This run uses the IHP SG13G2 PDK with a modified .lib file. The gates' delay, capacitance and power values were changed, so the results differ from those of the original IHP SG13G2. The other PDK files (.lef, .gds, wire RC) are unchanged.

===== src/rtl/router_input_ctrl.sv =====
// Router input-port controller: latches the lookahead route from the header flit,
// requests the output port, then streams the packet from the FIFO into the crossbar.
//
// state | meaning
// IDLE  | waiting for a head flit; malformed heads are popped and flagged
// REQ   | route latched, requesting the output port until granted
// XFER  | granted, forwarding flits until the tail/single flit transfers
module router_input_ctrl #(
  parameter int Width    = 66,
  parameter int NumPorts = 5
) (
  input  logic                clk,
  input  logic                rst,
  input  logic                fifo_empty,
  input  logic [Width-1:0]    fifo_data,
  output logic                fifo_rdreq,
  output logic [NumPorts-1:0] out_req,
  input  logic [NumPorts-1:0] out_grant,
  input  logic                out_ready,
  output logic                out_valid,
  output logic [Width-1:0]    out_data,
  output logic                out_last,
  output logic                err_flit
);

  typedef enum logic [1:0] {
    IDLE = 2'd0,
    REQ  = 2'd1,
    XFER = 2'd2
  } state_e;

  localparam logic [NumPorts-1:0] RouteOne = {{(NumPorts-1){1'b0}}, 1'b1};

  state_e              state_q, state_d;
  logic [NumPorts-1:0] route_q, route_d;

  logic [1:0]          flit_type;
  logic [NumPorts-1:0] head_route;
  logic                is_head;
  logic                is_last;
  logic                route_onehot;

  assign flit_type    = fifo_data[Width-1:Width-2];
  assign head_route   = fifo_data[NumPorts-1:0];
  assign is_head      = flit_type[1];
  assign is_last      = flit_type[0];
  assign route_onehot = (head_route != '0) && ((head_route & (head_route - RouteOne)) == '0);

  always_ff @(posedge clk or posedge rst) begin
    if (rst) begin
      state_q <= IDLE;
      route_q <= '0;
    end else begin
      state_q <= state_d;
      route_q <= route_d;
    end
  end

  always_comb begin
    state_d    = state_q;
    route_d    = route_q;
    out_req    = '0;
    out_valid  = 1'b0;
    out_data   = '0;
    out_last   = 1'b0;
    fifo_rdreq = 1'b0;
    err_flit   = 1'b0;

    case (state_q)
      IDLE: begin
        if (!fifo_empty) begin
          if (is_head && route_onehot) begin
            route_d = head_route;
            state_d = REQ;
          end else begin
            fifo_rdreq = 1'b1;
            err_flit   = 1'b1;
          end
        end
      end
      REQ: begin
        out_req = route_q;
        if ((out_grant & route_q) != '0) begin
          state_d = XFER;
        end
      end
      XFER: begin
        // Grant is not re-checked here; the allocator holds it while out_req is up.
        out_req    = route_q;
        out_valid  = ~fifo_empty;
        out_data   = fifo_data;
        out_last   = ~fifo_empty & is_last;
        fifo_rdreq = ~fifo_empty & out_ready;
        if (fifo_rdreq && out_last) begin
          state_d = IDLE;
          route_d = '0;
        end
      end
      default: begin
        state_d = IDLE;
        route_d = '0;
      end
    endcase

    // Outputs are forced quiet while reset is held so nothing is popped or requested.
    if (rst) begin
      out_req    = '0;
      out_valid  = 1'b0;
      out_data   = '0;
      out_last   = 1'b0;
      fifo_rdreq = 1'b0;
      err_flit   = 1'b0;
    end
  end

  a_req_onehot0: assert property (@(posedge clk) disable iff (rst) $onehot0(out_req));
  a_no_pop_empty: assert property (@(posedge clk) disable iff (rst) fifo_rdreq |-> !fifo_empty);
  a_valid_in_xfer: assert property (@(posedge clk) disable iff (rst) out_valid |-> (state_q == XFER));

endmodule


===== config.mk =====
export PLATFORM = ihp-sg13g2
export DESIGN_NAME = router_input_ctrl
export DESIGN_NICKNAME = d
export VERILOG_FILES = /design/src/rtl/router_input_ctrl.sv
export SDC_FILE = /design/constraint.sdc
export NUM_CORES = 1
export LEC_CHECK = 0
export ABC_AREA = 1
export BUFFER_PORTS_ARGS = -buffer_cell sg13g2_buf_1
export CAP_MARGIN = 20
export CORE_MARGIN = 22
export CORE_UTILIZATION = 35
export CTS_CLUSTER_DIAMETER = 120
export CTS_CLUSTER_SIZE = 8
export DETAILED_ROUTE_END_ITERATION = 16
export LIB_FILES = /design/modified/sg13g2_stdcell_typ_1p20V_25C.lib
export PLACE_DENSITY = 0.95
export SETUP_SLACK_MARGIN = 0.02
export SYNTH_ARGS = -nofsm -noshare
export SYNTH_HDL_FRONTEND = slang
export SYNTH_SLANG_ARGS = --single-unit

===== constraint.sdc =====
create_clock -name clk -period 2.5 [get_ports clk]
set_clock_uncertainty 0.2 [all_clocks]
set_input_delay 0.125 -clock clk [delete_from_list [all_inputs] [get_ports clk]]
set_output_delay 0.125 -clock clk [all_outputs]
set_load 0.01 [all_outputs]

===== ihp-sg13g2_excerpts/config.mk =====
# Excerpt of ihp-sg13g2/config.mk
# A value set with ?= is a default, which the design's own settings replace.
export DONT_USE_CELLS += \
sg13g2_lgcp_1 \
sg13g2_sighold \
sg13g2_slgcp_1 \
sg13g2_dfrbp_2
export MIN_ROUTING_LAYER    ?= Metal2
export MAX_ROUTING_LAYER    ?= Metal5

===== ihp-sg13g2_excerpts/tech.lef =====
# Excerpt of ihp-sg13g2/lef/sg13g2_tech.lef
LAYER Metal1
  TYPE ROUTING ;
  DIRECTION HORIZONTAL ;
  PITCH 0.42 ;
  WIDTH 0.16 ;
END Metal1
LAYER Metal2
  TYPE ROUTING ;
  DIRECTION VERTICAL ;
  PITCH 0.48 ;
  WIDTH 0.20 ;
END Metal2
LAYER Metal3
  TYPE ROUTING ;
  DIRECTION HORIZONTAL ;
  PITCH 0.42 ;
  WIDTH 0.20 ;
END Metal3
LAYER Metal4
  TYPE ROUTING ;
  DIRECTION VERTICAL ;
  PITCH 0.48 ;
  WIDTH 0.20 ;
END Metal4
LAYER Metal5
  TYPE ROUTING ;
  DIRECTION HORIZONTAL ;
  PITCH 0.42 ;
  WIDTH 0.20 ;
END Metal5
# Excerpt of ihp-sg13g2/lef/sg13g2_stdcell.lef
SITE CoreSite
  CLASS CORE ;
  SIZE 0.48 BY 3.78 ;
END CoreSite

===== ihp-sg13g2_excerpts/setRC.tcl =====
# Excerpt of ihp-sg13g2/setRC.tcl
# kohm/um and pF/um, for estimates until the routed wires are extracted.
set_layer_rc -layer Metal2 -resistance 2.53519E-03 -capacitance 1.69121E-04
set_layer_rc -layer Metal3 -resistance 1.54329E-03 -capacitance 1.82832E-04
set_layer_rc -layer Metal4 -resistance 6.31424E-04 -capacitance 1.66454E-04
set_layer_rc -layer Metal5 -resistance 6.84051E-04 -capacitance 8.57431E-05
set_wire_rc -signal -resistance 2.07259E-03 -capacitance 1.73072E-04
set_wire_rc -clock -resistance 2.48603E-03 -capacitance 1.44812E-04

===== ihp-sg13g2_excerpts/modified/cells.lib =====
/* modified .lib: these are not the original PDK's values */
/* An excerpt, not the whole library; the values are the modified ones that the flow read. It holds,
   for a selection of cell families, the type with the most instances after synthesis (run 1). Some
   cells of the worst setup path after synthesis (run 1) are included. Delay tables are given for
   some arcs of that path, cut to the rows and columns near its slews and loads. The other tables
   are samples, cut to their first index points. Other cells, attributes and tables are omitted. */
/* /design/modified/sg13g2_stdcell_typ_1p20V_25C.lib (modified) */
library (sg13g2_stdcell_typ_1p20V_25C) {
  delay_model : table_lookup;
  capacitive_load_unit (1,pf);
  leakage_power_unit : "1pW";
  time_unit : "1ns";
  voltage_unit : "1V";
  nom_voltage : 1.2;
  power_lut_template (POWER_7x7ds1) {
    variable_1 : input_transition_time;
    variable_2 : total_output_net_capacitance;
  }
  lu_table_template (TIMING_DELAY_7x7ds1) {
    variable_1 : input_net_transition;
    variable_2 : total_output_net_capacitance;
  }
  power_lut_template (passive_POWER_7x1ds1) {
    variable_1 : input_transition_time;
  }
  cell (sg13g2_a22oi_1) {
    area : 10.8486;
    cell_leakage_power : 168.027;
    pin (Y) {
      direction : "output";
      function : "!((A1*A2)+(B1*B2))";
      timing () {
        related_pin : "A1";
        timing_sense : negative_unate;
        timing_type : combinational;
        cell_rise (TIMING_DELAY_7x7ds1) {
          index_1 ("0.0186, 0.0966, 0.174");
          index_2 ("0.001, 0.0234");
          values ( \
            "0.041638, 0.142873", \
            "0.0631616, 0.168519", \
            "0.0759609, 0.189866" \
          );
        }
      }
    }
    pin (A1) {
      direction : "input";
      capacitance : 0.00288636;
      rise_capacitance : 0.00286493;
      fall_capacitance : 0.00290778;
    }
    pin (A2) {
      direction : "input";
      capacitance : 0.00287899;
      rise_capacitance : 0.00292677;
      fall_capacitance : 0.00283123;
    }
    pin (B1) {
      direction : "input";
      capacitance : 0.00282522;
      rise_capacitance : 0.0029528;
      fall_capacitance : 0.00269765;
    }
    pin (B2) {
      direction : "input";
      capacitance : 0.00280431;
      rise_capacitance : 0.00286327;
      fall_capacitance : 0.00274536;
    }
  }
  cell (sg13g2_buf_4) {
    area : 14.5152;
    cell_leakage_power : 539.766;
    pin (X) {
      direction : "output";
      function : "A";
      timing () {
        related_pin : "A";
        timing_sense : positive_unate;
        timing_type : combinational;
        cell_fall (TIMING_DELAY_7x7ds1) {
          index_1 ("0.0186, 0.0966");
          index_2 ("0.001, 0.0936");
          values ( \
            "0.0543268, 0.110182", \
            "0.0868652, 0.143598" \
          );
        }
      }
    }
    pin (A) {
      direction : "input";
      capacitance : 0.00359109;
      rise_capacitance : 0.00374342;
      fall_capacitance : 0.00343876;
    }
  }
  cell (sg13g2_dfrbpq_1) {
    area : 48.9888;
    cell_leakage_power : 714.722;
    pin (Q) {
      direction : "output";
      function : "IQ";
      timing () {
        related_pin : "CLK";
        timing_sense : non_unate;
        timing_type : rising_edge;
        cell_fall (TIMING_DELAY_7x7ds1) {
          index_1 ("0.0186, 0.0966, 0.174");
          index_2 ("0.001, 0.0234");
          values ( \
            "0.149656, 0.202844", \
            "0.186137, 0.239447", \
            "0.210662, 0.263944" \
          );
        }
      }
    }
    pin (CLK) {
      direction : "input";
      capacitance : 0.00227114;
      rise_capacitance : 0.00243487;
      fall_capacitance : 0.00208012;
      internal_power () {
        rise_power (passive_POWER_7x1ds1) {
          index_1 ("0.0186, 0.0966");
          values ( \
            "0.0102735, 0.00991427" \
          );
        }
      }
    }
    pin (D) {
      direction : "input";
      capacitance : 0.00116409;
      rise_capacitance : 0.00115581;
      fall_capacitance : 0.00117237;
    }
    pin (RESET_B) {
      direction : "input";
      capacitance : 0.00417106;
      rise_capacitance : 0.0041792;
      fall_capacitance : 0.00416427;
    }
    ff (IQ,IQN) {
      clear : "RESET_B'";
      clocked_on : "CLK";
      next_state : "D";
    }
  }
  cell (sg13g2_inv_1) {
    area : 5.4432;
    cell_leakage_power : 134.197;
    pin (Y) {
      direction : "output";
      function : "!(A)";
      timing () {
        related_pin : "A";
        timing_sense : negative_unate;
        timing_type : combinational;
        cell_fall (TIMING_DELAY_7x7ds1) {
          index_1 ("0.0186, 0.0966");
          index_2 ("0.001, 0.0234");
          values ( \
            "0.0216733, 0.0786415", \
            "0.0432558, 0.128457" \
          );
        }
      }
    }
    pin (A) {
      direction : "input";
      capacitance : 0.00266673;
      rise_capacitance : 0.00271486;
      fall_capacitance : 0.00261861;
    }
  }
  cell (sg13g2_inv_4) {
    area : 10.8864;
    pin (Y) {
      direction : "output";
      function : "!(A)";
      timing () {
        related_pin : "A";
        timing_sense : negative_unate;
        timing_type : combinational;
        cell_rise (TIMING_DELAY_7x7ds1) {
          index_1 ("0.0186, 0.0966");
          index_2 ("0.001, 0.0936, 0.156");
          values ( \
            "0.0182139, 0.0920065, 0.139319", \
            "0.0338619, 0.138238, 0.187382" \
          );
        }
      }
    }
    pin (A) {
      direction : "input";
      capacitance : 0.0104356;
      rise_capacitance : 0.0106227;
      fall_capacitance : 0.0102484;
    }
  }
  cell (sg13g2_nand2_1) {
    area : 7.2576;
    cell_leakage_power : 89.3702;
    pin (Y) {
      direction : "output";
      function : "!(A*B)";
      internal_power () {
        related_pin : "B";
        rise_power (POWER_7x7ds1) {
          index_1 ("0.0186, 0.0966, 0.174");
          index_2 ("0.001, 0.0234");
          values ( \
            "0.00170715, 0.00183627", \
            "0.00157364, 0.00171714", \
            "0.00167546, 0.00166317" \
          );
        }
      }
    }
    pin (A) {
      direction : "input";
      capacitance : 0.00204901;
      rise_capacitance : 0.00207862;
      fall_capacitance : 0.0020194;
    }
    pin (B) {
      direction : "input";
      capacitance : 0.00211447;
      rise_capacitance : 0.00219818;
      fall_capacitance : 0.00203074;
    }
  }
  cell (sg13g2_nand2_2) {
    area : 10.8864;
    pin (Y) {
      direction : "output";
      function : "!(A*B)";
      timing () {
        related_pin : "A";
        timing_sense : negative_unate;
        timing_type : combinational;
        cell_fall (TIMING_DELAY_7x7ds1) {
          index_1 ("0.0186, 0.0966");
          index_2 ("0.001, 0.0468");
          values ( \
            "0.0191537, 0.088656", \
            "0.0335783, 0.117221" \
          );
        }
      }
    }
    pin (A) {
      direction : "input";
      capacitance : 0.00397005;
      rise_capacitance : 0.0040358;
      fall_capacitance : 0.00390431;
    }
    pin (B) {
      direction : "input";
      capacitance : 0.00405632;
      rise_capacitance : 0.00422614;
      fall_capacitance : 0.0038865;
    }
  }
  cell (sg13g2_nor2b_1) {
    area : 9.072;
    cell_leakage_power : 158.915;
    pin (Y) {
      direction : "output";
      function : "!(A+!B_N)";
      timing () {
        related_pin : "A";
        timing_sense : negative_unate;
        timing_type : combinational;
        cell_rise (TIMING_DELAY_7x7ds1) {
          index_1 ("0.0186, 0.0966, 0.174");
          index_2 ("0.001, 0.0234, 0.039");
          values ( \
            "0.0257851, 0.122704, 0.188527", \
            "0.0425255, 0.148453, 0.214359", \
            "0.0515499, 0.172865, 0.239812" \
          );
        }
      }
      internal_power () {
        related_pin : "B_N";
        rise_power (POWER_7x7ds1) {
          index_1 ("0.0186, 0.0966, 0.174");
          index_2 ("0.001, 0.0234, 0.039");
          values ( \
            "0.00419121, 0.00435187, 0.0043404", \
            "0.0040955, 0.00430116, 0.00439115", \
            "0.00406347, 0.00425236, 0.00425892" \
          );
        }
      }
    }
    pin (A) {
      direction : "input";
      capacitance : 0.00236802;
      rise_capacitance : 0.00242788;
      fall_capacitance : 0.00230816;
    }
    pin (B_N) {
      direction : "input";
      capacitance : 0.0018354;
      rise_capacitance : 0.00185987;
      fall_capacitance : 0.00181095;
    }
  }
  cell (sg13g2_o21ai_1) {
    area : 9.072;
    cell_leakage_power : 262.145;
    pin (Y) {
      direction : "output";
      function : "!((A1+A2)*B1)";
      timing () {
        related_pin : "A1";
        timing_sense : negative_unate;
        timing_type : combinational;
        cell_rise (TIMING_DELAY_7x7ds1) {
          index_1 ("0.0186, 0.0966, 0.174");
          index_2 ("0.001, 0.0234");
          values ( \
            "0.051468, 0.172193", \
            "0.0734182, 0.197145", \
            "0.0876907, 0.218499" \
          );
        }
      }
    }
    pin (A1) {
      direction : "input";
      capacitance : 0.00337155;
      rise_capacitance : 0.00346418;
      fall_capacitance : 0.00327892;
    }
    pin (A2) {
      direction : "input";
      capacitance : 0.0033406;
      rise_capacitance : 0.00352754;
      fall_capacitance : 0.00315366;
    }
    pin (B1) {
      direction : "input";
      capacitance : 0.00320963;
      rise_capacitance : 0.00329962;
      fall_capacitance : 0.00311964;
    }
  }
}

(results with the modified .lib)
Word level (Yosys, flattened, before mapping)

Index checks and enable logic that the tools add are counted.

Bits in registers: 7
Output and inout port bits: 75
Word-level logic and storage cells: 48
Input port bits: 75

Equality and inequality tests: 6
Add/sub/neg operators: 1
Bitwise logic cells: 6
Muxes and demuxes: 23
Reductions and logical operators: 10

Operators with widths:

| cell                                             | number |
|---|---|
| 2-to-1 mux 66 bit                                | 2 |
| 2-to-1 mux 5 bit                                 | 5 |
| one-hot mux 5 bit (3 select lines)               | 1 |
| bitwise AND 5 bit                                | 2 |
| nonzero test 5 bit                               | 2 |
| 2-to-1 mux 1 bit                                 | 9 |
| 2-to-1 mux 2 bit                                 | 4 |
| != test 2 bit, second input constant             | 4 |
| AND reduction 4 bit                              | 2 |
| one-hot mux 2 bit (3 select lines)               | 1 |
| logical NOT 5 bit                                | 1 |
| subtractor 5 x 1 -> 5 bit, second input constant | 1 |
| logical AND 1 bit                                | 3 |
| bitwise AND 1 bit                                | 2 |
| == test 2 x 1 -> 1 bit, second input constant    | 1 |
| == test 2 bit, second input constant             | 1 |
| logical NOT 2 bit                                | 1 |
| NOT 1 bit                                        | 2 |
| one-hot mux 1 bit (2 select lines)               | 1 |
| OR reduction 2 bit                               | 1 |

Logic depth before layout (Yosys ltp)

Gate-level depths: netlist (run 1).

Depth in word-level cells: 9
Gate-level depth with buffers: 10
Depth with buffers taken out: 9

Worst setup path after synthesis (run 1)

Ideal clock, no wire load.

Kind: register to output
From: reg state_q[0]
To: out out_data[28]
Arrival: 0.541 ns
Path buffers: 2
Required time: 2.175 ns
Slack: 1.634 ns
Cell stages (with the launch flop): 8
Cells stage by stage: dfrbpq_1 > inv_4 > nand2_2 > nor2_1 > inv_1 > buf_4 > buf_4 > nor2b_1

Cells in the longest elaborated chain, start to end: 3

Ends and longest elaborated chain:

| what                   | RTL line | source |
|---|---|---|
| start, declared        | 34       | `state_e state_q, state_d;` |
| start signal, assigned | 54       | `state_q <= state_d;` |
| == test 2 bit          | 69       | `case (state_q)` |
| 2-to-1 mux 66 bit      | 69       |  |
| 2-to-1 mux 66 bit      | 106      | `if (rst) begin` |
| end, declared          | 21       | `output logic [Width-1:0] out_data,` |

No other way between the ends.

Worst setup path in the final report (run 1)

From: reg state_q[0]
To: out out_data[57]

Same word-level chain as after synthesis.

The excerpt's cells in the synthesized netlist (run 1)

Instances and area:

| library cell                  | number | area (um^2) |
|---|---|---|
| nor2b_1                       | 68     | 616.9 |
| nand2_1                       | 29     | 210.5 |
| inv_1                         | 8      | 43.5 |
| dfrbpq_1                      | 7      | 342.9 |
| buf_4                         | 5      | 72.6 |
| o21ai_1                       | 2      | 18.1 |
| inv_4                         | 1      | 10.9 |
| nand2_2                       | 1      | 10.9 |
| a22oi_1                       | 1      | 10.8 |
| types not in the excerpt (10) | 31     | 272.2 |
| total                         | 153    | 1609.3 |

Worst setup path after synthesis (run 1), arc by arc

Ideal clock, no wire load.

Kind: register to output
Launch clock arrival: 0.0000 ns

Arc by arc:

| library cell | pins     | edge in and out | slew at the input (ns) | fanout | output load (pF) | arc delay (ns) |
|---|---|---|---|---|---|---|
| dfrbpq_1     | CLK to Q | rise to fall    | 0.0000                 | 3      | 0.0148           | 0.1736 |
| inv_4        | A to Y   | fall to rise    | 0.0523                 | 2      | 0.0069           | 0.0305 |
| nand2_2      | A to Y   | rise to fall    | 0.0229                 | 4      | 0.0124           | 0.0375 |
| nor2_1       | B to Y   | fall to rise    | 0.0357                 | 1      | 0.0027           | 0.0371 |
| inv_1        | A to Y   | rise to fall    | 0.0325                 | 3      | 0.0078           | 0.0443 |
| buf_4        | A to X   | fall to fall    | 0.0354                 | 10     | 0.0276           | 0.0775 |
| buf_4        | A to X   | fall to fall    | 0.0315                 | 10     | 0.0231           | 0.0731 |
| nor2b_1      | A to Y   | fall to rise    | 0.0286                 | 1      | 0.0100           | 0.0673 |

Arrival: 0.5409 ns
Required time: 2.1750 ns
Slack: 1.6341 ns

(results with the modified .lib)
==> run summary, run 1 <==
Status: complete, no violations
Vias per cell: 4.500
Max-fanout violation count: 0
Clock Sinks: 7
Routed vias: 1,431
Routed length per instance: 24.16 um
Hold violation count in the final report: 0
Share of total power in the clock network: 17.6%
Layout cell share with drive strength beyond 1: 2.201%
Drt first-iter violations: 82
Clock latency on the worst-skew pair: 0.12 ns
Crit path largest cell delay: 0.22 ns
Metal3 wire length: 3594 um
Global route overflow: 0
RR Endpoint: state_q[0]$_DFFE_PP0P_
Fmax: 666.3 MHz
DRC Markers: 0
Worst slack, placed: 1.178 ns
Worst min path class: input port to async pin
Setup TNS Final: 0 ns
Row count: 17
CP required: 2.17 ns
Switching power: 0.00003586 W
Logic gate share of total power: 21.1%
Clock buffer count from CTS: 3
Net Sw Frac: 15.87%
Placed cells: 307
Number of antenna violations at the first check in global routing: 0
Post-CTS setup buffers: 0
Number of port buffers: 149
Pin count of the biggest net entering global routing: 9
Post-synthesis sequential area ratio: 21.31%
Layout area overhead: 76.32%
Post-layout util: 65.25%
IO Count: 150
N_diodes: 0
Worst r2r src: state_q[1]$_DFFE_PP0P_
Pwr Density: 79.61 nW/um2
Netlist cell types: 19
RSZ-0062 raised after global routing: no
Max-cap violations: 0
First-pass DRT Iterations: 4
Fill count: 223
CP cell instances: inv_4 > nand2_2 > nor2_1 > inv_1 > buf_1 > buf_1 > buf_1 > buf_1 > nor2b_1 > buf_1
CTS tree: done
Syn nets: 228
Yosys Warn Count: 1
Initial Utilization: 37.00%
Max H-tree Level: 1
Crit path setup slack, layout: 0.9991 ns
Slew HR: 93.60%
Width of the die: 111.8 um
Remaining antenna violation count: 0
Layout Cells excl Fill: 318
Routed length on Metal4: 72 um
Total GRT Usage: 8.604%
DR top layer: Metal4
Commonest non-fill, non-tap cell in the layout: buf_1
Yosys reg bits: 7
Pins Over Slew Limit: 0
Tmin final: 1.501 ns
Period utilization: 60.03%
Cells after Synth: 153
Die H: 111.8 um
Int Power: 0.0001899 W
# Taps: 0
Flop-to-flop setup slack: 1.38 ns
First-pass GRT wire length: 11,280 um
Most frequent CP cell: buf_1
Crit-path slowest cell: dfrbpq_1
Startpoint Class: flop
Critical path type: flop to output port
Most frequent cells in the layout: buf_1 (163), nor2b_1 (68), nand2_1 (29), nor2_1 (10), inv_1 (8)
Vias in the first global route: 1,477
Seq pwr share: 61.3%
Reg clk slew, reported paths: 0.04 ns
Mapped Area: 1609 um2
Setup violations, final: 0
Critical Path AT: 1.18 ns
Routed Wire Length: 7684 um
Peak VDD IR: 0.0003285 V
Worst Setup SP: state_q[0]$_DFFE_PP0P_
Syn_area_per_cell: 10.52 um2
Leakage: 165.1 nW
Routability cong.: 0.6706
Clock buffer depth: 2
CP Max Fanout: 8
Core region area: 4349 um2
Slew @ Worst Pin: 0.1606 ns
Clk root buf: buf_2
Metal2 wire length: 4017 um
# nets final: 394
HPWL after DPL: 7060 um
DIE AREA: 12,500 um2
R2R cell count: 6
CP endpoint kind: output port
## timing repair
action / 4_1_cts / 5_1_grt
resized for setup: 0 / 0
hold endpoints to repair: 6 / 0
hold buffers: 7 / 0
setup endpoints to repair: 0 / 0
## registers in the layout, summed over array words and instances, names as in the netlist
name and cells:
route_q 5, state_q 2
## cells in the mapped netlist
cell / n / area (um2)
a21oi_1: 1 / 9.072
a22oi_1: 1 / 10.85
buf_1: 2 / 14.52
buf_2: 2 / 18.14
buf_4: 5 / 72.58
dfrbpq_1: 7 / 342.9
inv_1: 8 / 43.55
inv_2: 1 / 7.258
inv_4: 1 / 10.89
nand2_1: 29 / 210.5
nand2_2: 1 / 10.89
nand2b_1: 1 / 9.072
nand3_1: 5 / 45.36
nand3b_1: 1 / 12.70
nand4_1: 6 / 65.32
nor2_1: 10 / 72.58
nor2b_1: 68 / 616.9
nor3_1: 2 / 18.14
o21ai_1: 2 / 18.14
## layer usage
metal / track usage [%] / vias up
Metal4: 0 / 0
Metal3: 14.12 / 24
Metal2: 21.17 / 605
Metal5: 0 / -
Metal1: - / 802
## cell type report
class / count / area (um2) / share of cell area [%]
Timing Repair Buffer: 170 / 1297 / 45.72
Multi-Input combinational cell: 127 / 1100 / 38.75
Inverter: 10 / 61.69 / 2.174
Sequential cell: 7 / 342.9 / 12.08
Clock buffer: 4 / 36.29 / 1.279
## power groups by stage
stage | sequential, W | combinational, W | clock (W)
final | 0.000138 | 0.0000477 | 0.0000397
after global routing | 0.000138 | 0.0000529 | 0.0000452
after detailed placement | 0.000140 | 0.0000436 | 0
after floorplan | 0.000140 | 0.0000244 | 0
after global placement | 0.000140 | 0.0000427 | 0
after CTS | 0.000138 | 0.0000475 | 0.0000404
## per-stage QoR
step / power (W) / area (um2) / hold slack [ns]
6_report: 0.0002259 / 2838 / 0.02359
5_1_grt: 0.0002364 / 2838 / 0.04964
4_1_cts: 0.0002264 / 2838 / 0.02530
3_5_place_dp: 0.0001836 / 2687 / 0.04419
3_3_place_gp: 0.0001826 / 2687 / 0.04208
2_1_floorplan: 0.0001644 / 1609 / 0.003520
## how the worst max path moves through the flow
| stage | endpoint | slack (ns) | depth (start not counted) |
|---|---|---|---|
| final | out_data[57] | 1.0 | 10 |
| after global routing | out_data[54] | 0.88 | 10 |
| after CTS | out_data[54] | 1.03 | 10 |
| after detailed placement | out_data[54] | 1.18 | 10 |
| after global placement | out_data[54] | 1.24 | 10 |
| after floorplan | out_data[28] | 1.63 | 7 |
## logic make-up after synthesis
logic type,after synthesis,synth area share (%)
simple gates,123,65.95
buf+inv,19,10.37
flops,7,21.31
compound gates,4,2.365
## critical path: cells and delay by family, from the launching register on
kind | cells | cell delay (ns)
buf+inv | 7 | 0.73
flops | 1 | 0.22
simple gates | 3 | 0.10
No activity file was read; power rests on OpenSTA's default activity.
==> run 2: changes to the inputs <==
Settings changed: ABC_AREA 1 to 0, CORE_UTILIZATION 35 to 32, PLACE_DENSITY 0.95 to 0.9.
Clock period 2.5 ns to 1.5 ns, I/O delays scaled along.
(results with the modified .lib)
==> run summary, run 2 <==
Most frequent cells in the layout: buf_1 (158), and2_1 (72), nor2b_1 (9), dlygate4sd3_1 (8), dfrbpq_1 (6) (was buf_1 (163), nor2b_1 (68), nand2_1 (29), nor2_1 (10), inv_1 (8))
Drt first-iter violations: 100 (was 82)
Top-area cell type share of the netlist area: 41.24% (was 38.33%)
Main synth FF type: dfrbpq_1 (unchanged)
Commonest non-fill, non-tap cell in the layout: buf_1 (unchanged)
Crit path setup slack, layout: 0.07503 ns (was 0.9991 ns)
Tmin final: 1.425 ns
Clk root buf: buf_4 (was buf_2)
Top reg by flops: route_q (unchanged)
Multi-input gate area: 1100 um2 (unchanged)
IO Count: 150 (unchanged)
Post-CTS setup buffers: 0 (unchanged)
DRC Markers: 0 (unchanged)
Critical path type: input port to flop (was flop to output port)
Yosys reg bits: 7 (unchanged)
Worst slack, placed: 0.2776 ns (was 1.178 ns)
Routed vias: 1,356 (was 1,431)
Fill count: 270 (was 223)
N_diodes: 0 (unchanged)
Setup TNS Final: 0 ns (unchanged)
First-pass DRT Iterations: 4 (unchanged)
DIE AREA: 13,080 um2 (was 12,500 um2)
Net Sw Frac: 36.87% (was 15.87%)
Slew @ Worst Pin: 0.1781 ns (was 0.1606 ns)
Number of port buffers: 149 (unchanged)
Syn_area_per_cell: 11.91 um2 (was 10.52 um2)
Peak VDD IR: 0.001688 V (was 0.0003285 V)
Yosys Warn Count: 1 (unchanged)
Pins Over Slew Limit: 0 (unchanged)
Total GRT Usage: 7.709% (was 8.604%)
Die H: 114.4 um (was 111.8 um)
Layout area overhead: 79.38% (was 76.32%)
Status: complete, no violations (unchanged)
Netlist cell types: 23 (was 19)
Switching power: 0.0003336 W (was 0.00003586 W)
Global route overflow: 0 (unchanged)
Register area: 344.7 um2 (was 342.9 um2)
Clock latency on the worst-skew pair: 0.13 ns (was 0.12 ns)
Synth top area cells: and2_1 (41%), dfrbpq_1 (22%), nor2b_1 (5.2%) (was nor2b_1 (38%), dfrbpq_1 (21%), nand2_1 (13%))
HPWL after DPL: 6950 um (was 7060 um)
Max-cap violations: 0 (unchanged)
# nets final: 374 (was 394)
Pwr Density: 318.5 nW/um2 (was 79.61 nW/um2)
Remaining antenna violation count: 0 (unchanged)
Clock buffer depth: 2 (unchanged)
Most frequent cell after synthesis: and2_1 (was nor2b_1)
First-pass GRT wire length: 10,430 um (was 11,280 um)
Number of antenna violations at the first check in global routing: 0 (unchanged)
Width of the die: 114.4 um (was 111.8 um)
Row count: 18 (was 17)
Seq pwr share: 39.0% (was 61.3%)
Period utilization: 95.00%
Syn nets: 208 (was 228)
CP Max Fanout: 2 (was 8)
Fmax: 701.8 MHz
Routed Wire Length: 7455 um (was 7684 um)
Share of total power in the clock network: 9.5% (was 17.6%)
Layout cell share with drive strength beyond 1: 3.356% (was 2.201%)
Reg clk slew, reported paths: 0.03 ns (was 0.04 ns)
Worst min path class: input port to flop (was input port to async pin)
Hold violation count in the final report: 0 (unchanged)
Int Power: 0.0005711 W (was 0.0001899 W)
Routed length per instance: 25.02 um (was 24.16 um)
Max FFs per register: 5 (unchanged)
Critical Path AT: 1.25 ns (was 1.18 ns)
Max-fanout violation count: 0 (unchanged)
Top Registers: route_q x5, state_q x2 (unchanged)
Vias in the first global route: 1,363 (was 1,477)
Post-synth top area cell: and2_1 (was nor2b_1)
CP endpoint kind: flop (was output port)
Slew HR: 92.90% (was 93.60%)
Post-synthesis sequential area ratio: 21.65% (was 21.31%)
Logic gate share of total power: 51.5% (was 21.1%)
Mapped Area: 1584 um2 (was 1609 um2)
CTS tree: done (unchanged)
Clock Sinks: 7 (unchanged)
# Taps: 0 (unchanged)
Max H-tree Level: 1 (unchanged)
Routability cong.: 0.6409 (was 0.6706)
CP required: 1.32 ns (was 2.17 ns)
Clock buffer count from CTS: 3 (unchanged)
RSZ-0062 raised after global routing: no (unchanged)
Pin count of the biggest net entering global routing: 9 (unchanged)
Startpoint Class: input port (was flop)
Setup violations, final: 0 (unchanged)
Placed cells: 286 (was 307)
Core region area: 4768 um2 (was 4349 um2)
Vias per cell: 4.550 (was 4.500)
Synth cell count leaders: and2_1 (72), nor2b_1 (9), dfrbpq_1 (7) (was nor2b_1 (68), nand2_1 (29), nor2_1 (10))
Layout Cells excl Fill: 298 (was 318)
Leakage: 207.2 nW (was 165.1 nW)
Cells after Synth: 133 (was 153)
Initial Utilization: 33.22% (was 37.00%)
## run 2: layout make-up
type	instances	share of cell area [%]
Multi-Input combinational cell	113	38.70
Timing Repair Buffer	168	46.10
Inverter	6	1.213
Sequential cell	7	12.13
Clock buffer	4	1.852
## run 2: worst max-delay path, stage by stage
cell           delay (ns)
dlygate4sd3_1        0.31
buf_1                0.06
nand2_1              0.03
nand4_1              0.09
dlygate4sd3_1        0.35
nand2_1              0.03
dlygate4sd3_1        0.31
## run 2: worst paths after layout
kind / endpoint / cells after the start / slack (ns) / start
hold / removal: route_q[2]$_DFFE_PP0P_ / 3 / 0.005 / fifo_data[65]
setup reg to reg: state_q[0]$_DFFE_PP0P_ / 5 / 0.09 / state_q[0]$_DFFE_PP0P_
max in group asynchronous: route_q[0]$_DFFE_PP0P_ / 2 / 0.94 / rst
min in group asynchronous: state_q[0]$_DFFE_PP0P_ / 2 / 0.14 / rst
setup / recovery: state_q[0]$_DFFE_PP0P_ / 7 / 0.08 / out_grant[2]
hold reg to reg: route_q[1]$_DFFE_PP0P_ / 2 / 0.14 / route_q[1]$_DFFE_PP0P_
## run 2: power by group through the flow
| stage | Combinational, W | Clock [W] | Sequential [W] |
|---|---|---|---|
| 2_1_floorplan | 0.000294 | 0 | 0.000343 |
| 3_3_place_gp | 0.000445 | 0 | 0.000351 |
| 3_5_place_dp | 0.000460 | 0 | 0.000353 |
| 4_1_cts | 0.000474 | 0.0000878 | 0.000352 |
| 5_1_grt | 0.000524 | 0.0000972 | 0.000360 |
| 6_report | 0.000466 | 0.0000860 | 0.000353 |
## run 2: logic make-up (layout without fill, tap and decap cells)
logic type	Yosys count	in the layout	synth area share, %
compound gates	6	6	4.002
xor+xnor	2	2	1.833
buf+inv	13	178	8.935
flops	7	7	21.65
mux	4	4	4.582
simple gates	101	101	59.00
## run 2: timing repair
| action | 4_1_cts | 5_1_grt |
|---|---|---|
| resized for setup | 0 | 1 |
| hold endpoints to repair | 6 | 0 |
| hold buffers | 8 | 0 |
| endpoints found under the setup margin | 0 | 1 |
## run 2: routing by layer
metal	wire, um	vias to the layer above	global-route usage [%]	share of wire, %
Metal4	118	0	0	1.6
Metal1	-	758	-	-
Metal5	0	-	0	0
Metal2	3941	566	19.46	53
Metal3	3394	32	12.30	46
## run 2: metrics by stage
step | cell area [um2] | hold WS, ns | utilization, % | total power [W]
finish | 2841 | 0.004955 | 59.59 | 0.0009050
global placement | 2656 | 0.05095 | 55.71 | 0.0007958
global route | 2841 | 0.01397 | 59.59 | 0.0009808
floorplan | 1584 | -0.02426 | - | 0.0006377
CTS | 2840 | 0.0005072 | 59.55 | 0.0009137
detailed placement | 2656 | 0.05674 | 55.71 | 0.0008133
==> run 3: changes to the inputs <==
Settings changed: RECOVER_POWER from default to 100.
(results with the modified .lib)
==> run summary, run 3 (synthesis gave the netlist of run 2 again) <==
Initial Utilization: 33.22% (unchanged)
Metal3 wire length: 3395 um (was 3394 um)
Critical Path AT: 1.25 ns (about the same)
Post-layout util: 59.55% (was 59.59%)
HPWL after DPL: 6950 um (unchanged)
First-pass DRT Iterations: 4 (unchanged)
IO Count: 150 (unchanged)
Critical path buffer and inverter count: 4 (unchanged)
Pwr Density: 318.2 nW/um2 (was 318.5 nW/um2)
DIE AREA: 13,080 um2 (unchanged)
CTS tree: done (unchanged)
Routability cong.: 0.6409 (unchanged)
Max FFs per register: 5 (unchanged)
Top Registers: route_q x5, state_q x2 (unchanged)
Layout area overhead: 79.27% (was 79.38%)
Vias in the first global route: 1,363 (unchanged)
Clock latency on the worst-skew pair: 0.13 ns (about the same)
Leakage: 207.0 nW (was 207.2 nW)
N_diodes: 0 (unchanged)
Die H: 114.4 um (unchanged)
Layout cell share with drive strength beyond 1: 3.020% (was 3.356%)
CP cell instances: dlygate4sd3_1 > buf_1 > nand2_1 > nand4_1 > dlygate4sd3_1 > nand2_1 > dlygate4sd3_1 (unchanged)
Top reg by flops: route_q (unchanged)
Commonest non-fill, non-tap cell in the layout: buf_1 (unchanged)
Width of the die: 114.4 um (unchanged)
Clock buffer count from CTS: 3 (unchanged)
Crit path largest cell delay: 0.35 ns (about the same)
Routed length per instance: 25.05 um (was 25.02 um)
RSZ-0062 raised after global routing: no (unchanged)
Reg clk slew, reported paths: 0.03 ns (about the same)
Period utilization: 94.90% (was 95.00%)
Tmin final: 1.423 ns (was 1.425 ns)
Max H-tree Level: 1 (unchanged)
Most frequent cells in the layout: buf_1 (159), and2_1 (72), nor2b_1 (9), dlygate4sd3_1 (8), dfrbpq_1 (6) (was buf_1 (158), and2_1 (72), nor2b_1 (9), dlygate4sd3_1 (8), dfrbpq_1 (6))
Layout Cells excl Fill: 298 (unchanged)
Setup TNS Final: 0 ns (unchanged)
Most frequent CP cell: dlygate4sd3_1 (unchanged)
Pin count of the biggest net entering global routing: 9 (unchanged)
Critical path type: input port to flop (unchanged)
CP top delay family: buffers and inverters (unchanged)
CP Max Fanout: 2 (unchanged)
Peak VDD IR: 0.001688 V (about the same)
Slew HR: 92.87% (was 92.90%)
Remaining antenna violation count: 0 (unchanged)
Pins Over Slew Limit: 0 (unchanged)
Clock buffer depth: 2 (unchanged)
Routed Wire Length: 7465 um (was 7455 um)
Routed vias: 1,354 (was 1,356)
CP required: 1.32 ns (about the same)
Clock Sinks: 7 (unchanged)
Max-fanout violation count: 0 (unchanged)
Core region area: 4768 um2 (unchanged)
Metal2 wire length: 3933 um (was 3941 um)
DRC Markers: 0 (unchanged)
Crit-path slowest cell: dlygate4sd3_1 (unchanged)
Row count: 18 (unchanged)
Worst min path class: input port to flop (unchanged)
Routed length on Metal4: 136 um (was 118 um)
Total GRT Usage: 7.709% (unchanged)
Final hold slack: 0.005152 ns (was 0.004955 ns)
Number of port buffers: 149 (unchanged)
Setup violations, final: 0 (unchanged)
Vias per cell: 4.544 (was 4.550)
First-pass GRT wire length: 10,430 um (unchanged)
Post-CTS setup buffers: 0 (unchanged)
Global route overflow: 0 (unchanged)
Tot Pwr: 0.0009035 W (was 0.0009050 W)
Startpoint Class: input port (unchanged)
CP endpoint kind: flop (unchanged)
# nets final: 374 (unchanged)
Drt first-iter violations: 100 (unchanged)
Hold violation count in the final report: 0 (unchanged)
Number of antenna violations at the first check in global routing: 0 (unchanged)
Clk root buf: buf_4 (unchanged)
Slew @ Worst Pin: 0.1787 ns (was 0.1781 ns)
Placed cells: 286 (unchanged)
Fmax: 702.5 MHz (was 701.8 MHz)
Max-cap violations: 0 (unchanged)
# Taps: 0 (unchanged)
Status: complete, no violations (unchanged)
run 3: cell types whose count changed in the layout (fill, tap and decap cells not counted):
| cell | previous run | this run |
|---|---|---|
| buf_1 | 158 | 159 |
| buf_2 | 2 | 1 |
run 3: worst reg2reg max path, stage by stage, from the launching register on:
cell	delay (ns)
dfrbpq_2	0.20
nor2b_1	0.10
nand4_1	0.10
dlygate4sd3_1	0.35
nand2_1	0.03
dlygate4sd3_1	0.31
run 3: per-layer routing:
metal / part of all wire, % / global-route usage (%)
Metal4: 1.8 / 0
Metal3: 45 / 12.30
Metal2: 53 / 19.46
Metal5: 0 / 0
run 3: area by class of cell:
class                           count  area (um2)
Fill cell                         271        1929
Multi-Input combinational cell    113        1100
Inverter                            6       34.47
Timing Repair Buffer              168        1308
Sequential cell                     7       344.7
Clock buffer                        4       52.62
run 3: path summary, 6_finish.rpt:
check	slack [ns]	cells after the start	from	to
max	0.08	7	out_grant[2]	state_q[0]$_DFFE_PP0P_
min	0.005	3	fifo_data[65]	route_q[2]$_DFFE_PP0P_
max reg2reg	0.10	5	state_q[0]$_DFFE_PP0P_	state_q[0]$_DFFE_PP0P_
min reg2reg	0.14	2	route_q[1]$_DFFE_PP0P_	route_q[1]$_DFFE_PP0P_
max in group asynchronous	0.94	2	rst	route_q[0]$_DFFE_PP0P_
min in group asynchronous	0.14	2	rst	state_q[0]$_DFFE_PP0P_
run 3: power breakdown:
group	switching (W)	internal [W]
logic	0.000265	0.000201
registers	0.0000311	0.000321
clock network	0.0000371	0.0000487
run 3: metrics by stage:
| stage | worst slack (ns) | area [um2] |
|---|---|---|
| after detailed placement | 0.2776 | 2656 |
| after floorplan | 0.6046 | 1584 |
| after CTS | 0.08025 | 2840 |
| after global placement | 0.3364 | 2656 |
| final | 0.07657 | 2840 |
| after global routing | 0.02488 | 2840 |
run 3: what timing repair did:
action	4_1_cts	5_1_grt
hold endpoints to repair	6	0
setup endpoints to repair	0	1
resized for setup	0	1
hold buffers	8	0
